<file path="src/rtl/sys_dbg_pkg.sv">
// Purpose: shared types and sizes for the serial debug transmitter.
// Latency: n/a (definitions only).
// Backpressure: n/a. Build option SYS_DBG_PARITY_EN adds the parity bit to FRAME_BITS.
package sys_dbg_pkg;

    localparam int SEL_W     = 3;
    localparam int PAYLOAD_W = 30;          // {data_in, sel_in}
    localparam int IDX_W     = 5;           // bit index 0..29

`ifdef SYS_DBG_PARITY_EN
    localparam int FRAME_BITS = PAYLOAD_W + 3;  // start + payload + parity + stop
`else
    localparam int FRAME_BITS = PAYLOAD_W + 2;  // start + payload + stop
`endif

    localparam logic [IDX_W-1:0] LAST_IDX = IDX_W'(PAYLOAD_W - 1);

    typedef enum logic [2:0] {
        IDLE   = 3'd0,
        START  = 3'd1,
        SHIFT  = 3'd2,
        PARITY = 3'd3,
        STOP   = 3'd4
    } state_t;

endpackage

</file>
<file path="src/rtl/sys_dbg_tx_if.sv">
// Purpose: request/status bundle between a debug-word source and sys_dbg_tx.
// Latency: n/a (wires only).
// Backpressure: source watches busy; start while busy is dropped, not queued.
interface sys_dbg_tx_if;
    import sys_dbg_pkg::*;

    logic                           start;
    logic [SEL_W-1:0]               sel_in;
    logic [PAYLOAD_W-SEL_W-1:0]     data_in;
    logic                           busy;
    logic                           done;
    logic                           tx;

    modport master (output start, sel_in, data_in, input busy, done, tx);
    modport slave  (input start, sel_in, data_in, output busy, done, tx);
endinterface

</file>
<file path="src/rtl/sys_baud_tick.sv">
// Purpose: bit-time divider, counts 0..DIVISOR-1 and flags the last count.
// Latency: tick is combinational from the count register; clr takes effect next cycle.
// Backpressure: none, free-running unless cleared.
module sys_baud_tick #(
    parameter int DIVISOR = 16
) (
    input  logic clk,
    input  logic SYS_reset,
    input  logic clr,
    output logic tick
);

    localparam int CNT_W = (DIVISOR > 1) ? $clog2(DIVISOR) : 1;
    localparam logic [CNT_W-1:0] LAST = CNT_W'(DIVISOR - 1);

    logic [CNT_W-1:0] cnt_q, cnt_d;

    assign tick = (cnt_q == LAST);

    // Wrap at the last count; a clear realigns the phase to the caller.
    always_comb begin
        cnt_d = cnt_q + 1'b1;
        if (clr || tick) begin
            cnt_d = '0;
        end
    end

    // Count register.
    always_ff @(posedge clk or negedge SYS_reset) begin
        if (!SYS_reset) begin
            cnt_q <= '0;
        end else begin
            cnt_q <= cnt_d;
        end
    end

endmodule

</file>
<file path="src/rtl/sys_dbg_tx.sv">
// Purpose: snapshot {data_in, sel_in} and send it LSB-first as a UART-style frame on tx.
// Latency: tx drops to the start bit the cycle after start is sampled; 32 (33 with SYS_DBG_PARITY_EN) bit times per frame.
// Backpressure: start is honoured only in IDLE with done low; otherwise it is dropped.
module sys_dbg_tx
    import sys_dbg_pkg::*;
#(
    parameter int DIVISOR = 16,
    parameter int DATA_W  = 27
) (
    input  logic         clk,
    input  logic         SYS_reset,
    sys_dbg_tx_if.slave  dbg
);

    state_t               state_q, state_d;
    logic [PAYLOAD_W-1:0] shift_q, shift_d;
    logic [IDX_W-1:0]     idx_q, idx_d;
    logic                 tx_q, tx_d;
    logic                 busy_q, busy_d;
    logic                 done_q, done_d;
    logic                 accept;
    logic                 tick;
`ifdef SYS_DBG_PARITY_EN
    logic                 par_q, par_d;
`endif

    // A start coinciding with the done pulse is dropped so every frame is
    // followed by at least one idle-high cycle.
    assign accept = (state_q == IDLE) && dbg.start && !done_q;

    sys_baud_tick #(.DIVISOR(DIVISOR)) u_baud (
        .clk       (clk),
        .SYS_reset (SYS_reset),
        .clr       (accept),
        .tick      (tick)
    );

    // Next-state, datapath and output decode; tx is derived from the next
    // state so the registered line shows each bit from its first cycle.
    always_comb begin
        state_d = state_q;
        shift_d = shift_q;
        idx_d   = idx_q;
        done_d  = 1'b0;
`ifdef SYS_DBG_PARITY_EN
        par_d   = par_q;
`endif
        case (state_q)
            IDLE: begin
                if (accept) begin
                    state_d = START;
                    shift_d = {dbg.data_in[DATA_W-1:0], dbg.sel_in};
                    idx_d   = '0;
`ifdef SYS_DBG_PARITY_EN
                    par_d   = 1'b0;
`endif
                end
            end
            START: begin
                if (tick) begin
                    state_d = SHIFT;
                end
            end
            SHIFT: begin
                if (tick) begin
                    shift_d = {1'b0, shift_q[PAYLOAD_W-1:1]};
`ifdef SYS_DBG_PARITY_EN
                    par_d   = par_q ^ shift_q[0];
`endif
                    if (idx_q == LAST_IDX) begin
                        idx_d = '0;
`ifdef SYS_DBG_PARITY_EN
                        state_d = PARITY;
`else
                        state_d = STOP;
`endif
                    end else begin
                        idx_d = idx_q + 1'b1;
                    end
                end
            end
`ifdef SYS_DBG_PARITY_EN
            PARITY: begin
                if (tick) begin
                    state_d = STOP;
                end
            end
`endif
            STOP: begin
                if (tick) begin
                    state_d = IDLE;
                    done_d  = 1'b1;
                end
            end
            default: begin
                state_d = IDLE;
            end
        endcase

        busy_d = (state_d != IDLE);

        case (state_d)
            START:   tx_d = 1'b0;
            SHIFT:   tx_d = shift_d[0];
`ifdef SYS_DBG_PARITY_EN
            PARITY:  tx_d = par_d;
`endif
            default: tx_d = 1'b1;
        endcase
    end

    // All state and outputs registered; reset forces the line idle at once.
    always_ff @(posedge clk or negedge SYS_reset) begin
        if (!SYS_reset) begin
            state_q <= IDLE;
            shift_q <= '0;
            idx_q   <= '0;
            tx_q    <= 1'b1;
            busy_q  <= 1'b0;
            done_q  <= 1'b0;
`ifdef SYS_DBG_PARITY_EN
            par_q   <= 1'b0;
`endif
        end else begin
            state_q <= state_d;
            shift_q <= shift_d;
            idx_q   <= idx_d;
            tx_q    <= tx_d;
            busy_q  <= busy_d;
            done_q  <= done_d;
`ifdef SYS_DBG_PARITY_EN
            par_q   <= par_d;
`endif
        end
    end

    assign dbg.tx   = tx_q;
    assign dbg.busy = busy_q;
    assign dbg.done = done_q;

endmodule

</file>
<file path="src/flat_wrapper.sv">
// flat-port wrapper written by rule: the top's interface ports become plain ports
module sys_dbg_tx_flat import sys_dbg_pkg::*;
#(
    parameter int DIVISOR = 16,
    parameter int DATA_W  = 27
)
  (clk, SYS_reset, dbg_start, dbg_sel_in, dbg_data_in, dbg_busy, dbg_done, dbg_tx);
  sys_dbg_tx_if dbg_i ();
  input  logic clk;
  input  logic SYS_reset;
  input wire logic [$bits(dbg_i.start)-1:0] dbg_start;
  input wire logic [$bits(dbg_i.sel_in)-1:0] dbg_sel_in;
  input wire logic [$bits(dbg_i.data_in)-1:0] dbg_data_in;
  output wire logic [$bits(dbg_i.busy)-1:0] dbg_busy;
  output wire logic [$bits(dbg_i.done)-1:0] dbg_done;
  output wire logic [$bits(dbg_i.tx)-1:0] dbg_tx;
  assign dbg_i.start = dbg_start;
  assign dbg_i.sel_in = dbg_sel_in;
  assign dbg_i.data_in = dbg_data_in;
  assign dbg_busy = dbg_i.busy;
  assign dbg_done = dbg_i.done;
  assign dbg_tx = dbg_i.tx;
  sys_dbg_tx #(.DIVISOR(DIVISOR), .DATA_W(DATA_W)) u_core (.clk(clk), .SYS_reset(SYS_reset), .dbg(dbg_i));
endmodule
</file>
<file path="config.mk">
export PLATFORM = ihp-sg13g2
export DESIGN_NAME = sys_dbg_tx_flat
export DESIGN_NICKNAME = d
export VERILOG_FILES = /design/src/rtl/sys_dbg_pkg.sv /design/src/rtl/sys_dbg_tx_if.sv /design/src/rtl/sys_baud_tick.sv /design/src/rtl/sys_dbg_tx.sv /design/src/flat_wrapper.sv
export SDC_FILE = /design/constraint.sdc
export NUM_CORES = 1
export LEC_CHECK = 0
export ABC_AREA = 1
export BUFFER_PORTS_ARGS = -buffer_cell sg13g2_buf_2
export CAP_MARGIN = 30
export CORE_ASPECT_RATIO = 1.2
export CORE_MARGIN = 24
export CORE_UTILIZATION = 45
export CTS_BUF_LIST = sg13g2_buf_16
export CTS_CLUSTER_SIZE = 5
export DETAILED_ROUTE_END_ITERATION = 7
export PLACE_DENSITY = 0.79
export SLEW_MARGIN = 5
export SYNTH_ARGS = -nofsm -noshare
export SYNTH_HDL_FRONTEND = slang
export SYNTH_SLANG_ARGS = --single-unit
</file>
<file path="constraint.sdc">
create_clock -name clk -period 1.2 [get_ports clk]
set_input_delay 0.06 -clock clk [delete_from_list [all_inputs] [get_ports clk]]
set_output_delay 0.06 -clock clk [all_outputs]
set_load 0.005 [all_outputs]
</file>
==> impl_metrics.json, run 1 <==
{
  "core.rowCount": 25,
  "static-leakage-power_uw": 0.233,
  "pin_count": 36,
  "setup_viol": 0,
  "clk-insertion-delay-late_ps": 160,
  "place.port_buffers": 35,
  "slew_worst_pin_ps": 230,
  "internal-power_uw": 4300,
  "layout.cells.non_filler": 281,
  "fp.dieH_um": 147,
  "core-area_sq_um": 7760,
  "dp.cells": 268,
  "crit_required_ps": 1220,
  "path_class": "register to register",
  "grt_first_pass_wirelength_mm": 10.4,
  "endpoint_kind": "register",
  "worstHoldStart": "dbg_data_in[26]",
  "post_synth_instance_area_sq_um": 3640,
  "final_nets": 313,
  "share_clk_of_total_power_pct": 28.9,
  "hpwl_mm": 4.93,
  "cts.path.max_buffers": 2,
  "drv_fanout": 0,
  "floorplan.initialDensity_pct": 46.9,
  "ys_seq_elements": 45,
  "p_sw_share_pct": 19.9,
  "avgViaCountPerCell": 6.00,
  "vdd.ir_drop.worst_mv": 6.57,
  "total_global_routing_overflow": 0,
  "final_wirelength_mm": 6.58,
  "p_per_area_nw_per_um2": 1190,
  "cts.sink_count": 45,
  "critical_path.reg2reg.startpoint": "u_core.state_q[1]$_DFF_PN0_",
  "clk_skew_ps": 2.46,
  "maxSlewHeadroom_pct": 90.8,
  "fin_crit_ps": 1080,
  "via_count": 1686,
  "hold_path_class": "input port to register",
  "tritoncts": "done",
  "post-route-util_pct": 58.2,
  "cts.htree.levels": 3,
  "final.fill_count": 414,
  "tap-cell-count": 0,
  "achievable-frequency_mhz": 926,
  "wl_per_cell_um": 23.4,
  "grt_util_all_layers_pct": 4.91,
  "p_comb_share_pct": 14.4,
  "final_common_cell": "sg13g2_inv_1",
  "post_dp_area_sq_um": 4080,
  "seqPwrFrac_pct": 56.7,
  "post_synth_num_cell_types": 19,
  "layout-area-overhead-vs-synth_pct": 23.9,
  "switching_power_uw": 1070,
  "layout_worst_path_cycle_share_pct": 90.0,
  "routabilityCongestion": 0.500,
  "layout_common_cells": "sg13g2_inv_1, sg13g2_dfrbpq_1, sg13g2_buf_2",
  "drive_above_1_share_pct": 22.1,
  "cap_viol_max_count": 0,
  "grt_start_max_net_pins": 9,
  "report.final.hold_viol_count": 0,
  "dr.first_iter.drc_count": 140,
  "cts-buffers-inserted": 9,
  "drc_errors": 0,
  "crit_path_max_fanout": 7,
  "fin_tns_setup_ps": 0,
  "startpoint": "u_core.state_q[1]$_DFF_PN0_",
  "register_area_share_after_synthesis_pct": 60.6,
  "outcome": "complete, no violations",
  "antenna_cells": 0,
  "report.power.total_uw": 5360,
  "synth-warning-count": 1,
  "worstSetupStartpointType": "register",
  "design.die.area_sq_um": 19100,
  "router_iterations_before_antenna_repair": 4,
  "drt.antenna.violating_nets": 0,
  "syn_nets": 247,
  "drv_slew": 0,
  "clock-root-buffer": "sg13g2_buf_16",
  "post_synth.cell_area_avg_sq_um": 17.0,
  "vias_in_the_first_global_route": 1681,
  "rsz0062_at_grt": "true",
  "cp.arrival_ps": 1100,
  "clock_pin_slew_on_the_worst_setup_and_hold_paths_ps": 20,
  "netlist_instances": 214,
  "layout.cell_area.non_filler_sq_um": 4510,
  "antenna_found_initial": 0,
  "die_w_um": 130
}
layout make-up:
cell class	count	area (sq um)	area share, %
Sequential cell	45	2200	48.9
Multi-Input combinational cell	115	1070	23.6
Timing Repair Buffer	63	559	12.4
Clock buffer	9	408	9.05
Inverter	46	258	5.71
Clock inverter	3	16.3	0.362
critical path: stages, from the launching register on:
cell and delay, ps:
sg13g2_dfrbpq_1 190, sg13g2_nor3_1 170, sg13g2_nand2_2 120, sg13g2_inv_2 50, sg13g2_buf_1 140, sg13g2_buf_1 130, sg13g2_a22oi_1 80, sg13g2_o21ai_1 60
sequential cells by signal, summed over array words and instances, names as in the netlist:
register	count
u_core.u_baud.cnt_q	4
u_core.state_q	3
u_core.idx_q	5
u_core.dbg.busy	1
u_core.dbg.done	1
u_core.shift_q	30
u_core.dbg.tx	1
cell usage after synthesis, drive strengths merged:
cell type | n | area [sq um]
a21oi | 5 | 45.4
a22oi | 29 | 315
and3 | 1 | 12.7
buf | 8 | 116
dfrbpq | 45 | 2200
inv | 46 | 258
nand2 | 21 | 163
nand2b | 1 | 9.07
nand3 | 3 | 27.2
nor2 | 11 | 83.5
nor2b | 5 | 45.4
nor3 | 7 | 70.8
o21ai | 32 | 290
per-stage QoR:
stage	hold WS [ps]	setup WS (ps)
after detailed placement	229	111
final	66.1	120
after CTS	56.6	81.7
after global routing	64.0	-1.60
after floorplan	157	277
after global placement	227	150
final timing paths:
| path | to | slack (ps) | cells after the start |
|---|---|---|---|
| worst max-delay path | u_core.shift_q[20]$_DFFE_PN0P_ | 120 | 7 |
| worst min-delay path | u_core.shift_q[29]$_DFFE_PN0P_ | 70 | 3 |
| worst max register to register | u_core.shift_q[20]$_DFFE_PN0P_ | 120 | 7 |
| worst min register to register | u_core.idx_q[2]$_DFFE_PN0P_ | 290 | 2 |
| max in group asynchronous | u_core.shift_q[26]$_DFFE_PN0P_ | 680 | 3 |
| min in group asynchronous | u_core.shift_q[2]$_DFFE_PN0P_ | 130 | 1 |
power groups by stage:
stage                     Combinational (uW)  Sequential (uW)  Clock, uW
after floorplan                          560             2990          0
after global routing                     885             3080       1630
after global placement                   725             3040          0
after detailed placement                 764             3050          0
after CTS                                771             3040       1560
final                                    774             3040       1550
timing repair:
| action | 4_1_cts | 5_1_grt |
|---|---|---|
| endpoints found under the setup margin | 0 | 11 |
| gates resized for setup | 0 | 2 |
| setup buffers | 0 | 1 |
| hold buffers | 0 | 0 |
layer usage:
layer | vias to the layer above | part of all wire [%] | wire (um) | track usage [%]
Metal1 | 881 | - | - | -
Metal2 | 770 | 55 | 3620 | 13.2
Metal3 | 35 | 43 | 2820 | 7.17
Metal4 | 0 | 2.2 | 142 | 0
Metal5 | - | 0 | 0 | 0
cells by family after synthesis:
family / Yosys count / synth area share [%]
AO/OA/AOI/OAI: 66 / 17.9
buffers and inverters: 54 / 10.3
AND/OR/NAND/NOR: 49 / 11.3
flip-flops: 45 / 60.6
(Power assumes the default switching activity.)
==> run 2: changes to the inputs <==
Settings changed: BUFFER_PORTS_ARGS -buffer_cell sg13g2_buf_2 to -buffer_cell sg13g2_buf_4.
==> impl_metrics.json, run 2 (synthesis gave the netlist of run 1 again) <==
{
  "floorplan.initialDensity_pct": 46.9,
  "tritoncts": "done",
  "grt_start_max_net_pins": 9,
  "cts.path.max_buffers": 2,
  "grt.metal3_usage_pct": 7.75,
  "worstSetupStartpointType": "register",
  "grtUsagemetal4_pct": 0,
  "core.rowCount": 25,
  "min_to": "u_core.shift_q[29]$_DFFE_PN0P_",
  "final_common_cell": "sg13g2_inv_1",
  "die_w_um": 130,
  "avgViaCountPerCell": 5.77,
  "total_global_routing_overflow": 0,
  "grtUsagemetal2_pct": 12.0,
  "metal3RoutedLength_mm": 2.93,
  "largest_register_ff_count": 30,
  "achievable-frequency_mhz": 935,
  "layout.cells.non_filler": 278,
  "drt.antenna.violating_nets": 0,
  "crit_path_max_fanout": 8,
  "dr.first_iter.drc_count": 97,
  "endpoint_kind": "register",
  "cts-buffers-inserted": 9,
  "post-route-util_pct": 60.5,
  "crit_required_ps": 1230,
  "drv_slew": 0,
  "wl_per_cell_um": 23.1,
  "report.power.total_uw": 5380,
  "cp.arrival_ps": 1100,
  "design.die.area_sq_um": 19100,
  "layout_common_cells": "sg13g2_inv_1, sg13g2_dfrbpq_1, sg13g2_buf_4",
  "antenna_found_initial": 0,
  "fin_crit_ps": 1070,
  "slew_worst_pin_ps": 222,
  "cts.htree.levels": 3,
  "layout_worst_path_cycle_share_pct": 89.1,
  "critical_path.reg2reg.startpoint": "u_core.state_q[1]$_DFF_PN0_",
  "hold_path_class": "input port to register",
  "outcome": "complete, no violations",
  "ctsHoldBuffers": 0,
  "vias_in_the_first_global_route": 1709,
  "cts.sink_count": 45,
  "p_per_area_nw_per_um2": 1150,
  "cap_viol_max_count": 0,
  "drv_fanout": 0,
  "clk-insertion-delay-late_ps": 160,
  "dp.cells": 265,
  "grt_util_all_layers_pct": 4.81,
  "worstHoldStart": "dbg_data_in[26]",
  "layout-area-overhead-vs-synth_pct": 28.9,
  "routabilityCongestion": 0.501,
  "router_iterations_before_antenna_repair": 4,
  "final_wirelength_mm": 6.42,
  "core-area_sq_um": 7760,
  "clock_pin_slew_on_the_worst_setup_and_hold_paths_ps": 20,
  "fp.dieH_um": 147,
  "final_nets": 310,
  "reg.largest.list": "u_core.shift_q (30), u_core.idx_q (5), u_core.u_baud.cnt_q (4)",
  "wirelength_metal2_mm": 3.33,
  "static-leakage-power_uw": 0.227,
  "rsz0062_at_grt": "false",
  "worst_r2r_endpoint": "u_core.shift_q[24]$_DFFE_PN0P_",
  "grt_first_pass_wirelength_mm": 10.3,
  "cell_depth_of_the_worst_hold_path": 3,
  "drive_above_1_share_pct": 22.3,
  "path_class": "register to register",
  "via_count": 1605,
  "tap-cell-count": 0,
  "worst_r2r_path_depth": 7,
  "gr-max-usage-layer": "Metal2",
  "fin_tns_setup_ps": 0,
  "maxSlewHeadroom_pct": 91.1,
  "pin_count": 36,
  "top_register": "u_core.shift_q",
  "place.port_buffers": 35,
  "antenna_cells": 0,
  "report.final.hold_viol_count": 0,
  "drc_errors": 0,
  "clk_skew_ps": 1.89,
  "clock-root-buffer": "sg13g2_buf_16",
  "setup_viol": 0,
  "hpwl_mm": 4.98,
  "reg_to_reg_slack_setup_ps": 130,
  "vdd.ir_drop.worst_mv": 9.63,
  "metal4WireLength_um": 155
}
-- run 2: per-layer routing --
metal	share of wire, %	vias to the layer above
Metal4	2.4	0
Metal5	0	-
Metal1	-	871
Metal2	52	716
Metal3	46	18
-- run 2: how the worst max path moves through the flow --
stage,from,to
final,u_core.state_q[1]$_DFF_PN0_,u_core.shift_q[24]$_DFFE_PN0P_
after global routing,u_core.state_q[1]$_DFF_PN0_,u_core.shift_q[24]$_DFFE_PN0P_
after CTS,u_core.state_q[1]$_DFF_PN0_,u_core.shift_q[24]$_DFFE_PN0P_
after detailed placement,u_core.state_q[1]$_DFF_PN0_,u_core.shift_q[18]$_DFFE_PN0P_
after global placement,u_core.state_q[1]$_DFF_PN0_,u_core.shift_q[17]$_DFFE_PN0P_
after floorplan,u_core.u_baud.cnt_q[0]$_DFF_PN0_,u_core.shift_q[10]$_DFFE_PN0P_
-- run 2: worst max-delay path: stages (launching register included) --
cell and delay [ps]:
sg13g2_dfrbpq_1 190, sg13g2_nor3_1 170, sg13g2_nand2_2 130, sg13g2_inv_2 70
sg13g2_buf_2 130, sg13g2_buf_2 130, sg13g2_a22oi_1 80, sg13g2_o21ai_1 50
-- run 2: layout make-up --
cell class / count / area (sq um)
Clock buffer: 9 / 408
Clock inverter: 3 / 16.3
Timing Repair Buffer: 60 / 742
Sequential cell: 45 / 2200
Multi-Input combinational cell: 115 / 1070
Fill cell: 404 / 3060
Inverter: 46 / 258
-- run 2: power by group --
part | total, uW | internal [uW] | switching, uW
Combinational | 802 | 393 | 409
Sequential | 3040 | 2840 | 195
Clock | 1540 | 1100 | 440
-- run 2: timing repair --
action / CTS / global route
endpoints found under the setup margin: 0 / 8
setup buffers: 0 / 1
resized for setup: 0 / 2
-- run 2: metrics by stage --
stage	instance area, sq um	hold WS, ps	worst slack (ps)
final	4700	69.1	130
after global routing	4700	70.9	0.160
after CTS	4680	56.2	87.4
after detailed placement	4250	229	94.6
after global placement	4250	233	154
after floorplan	3640	157	277
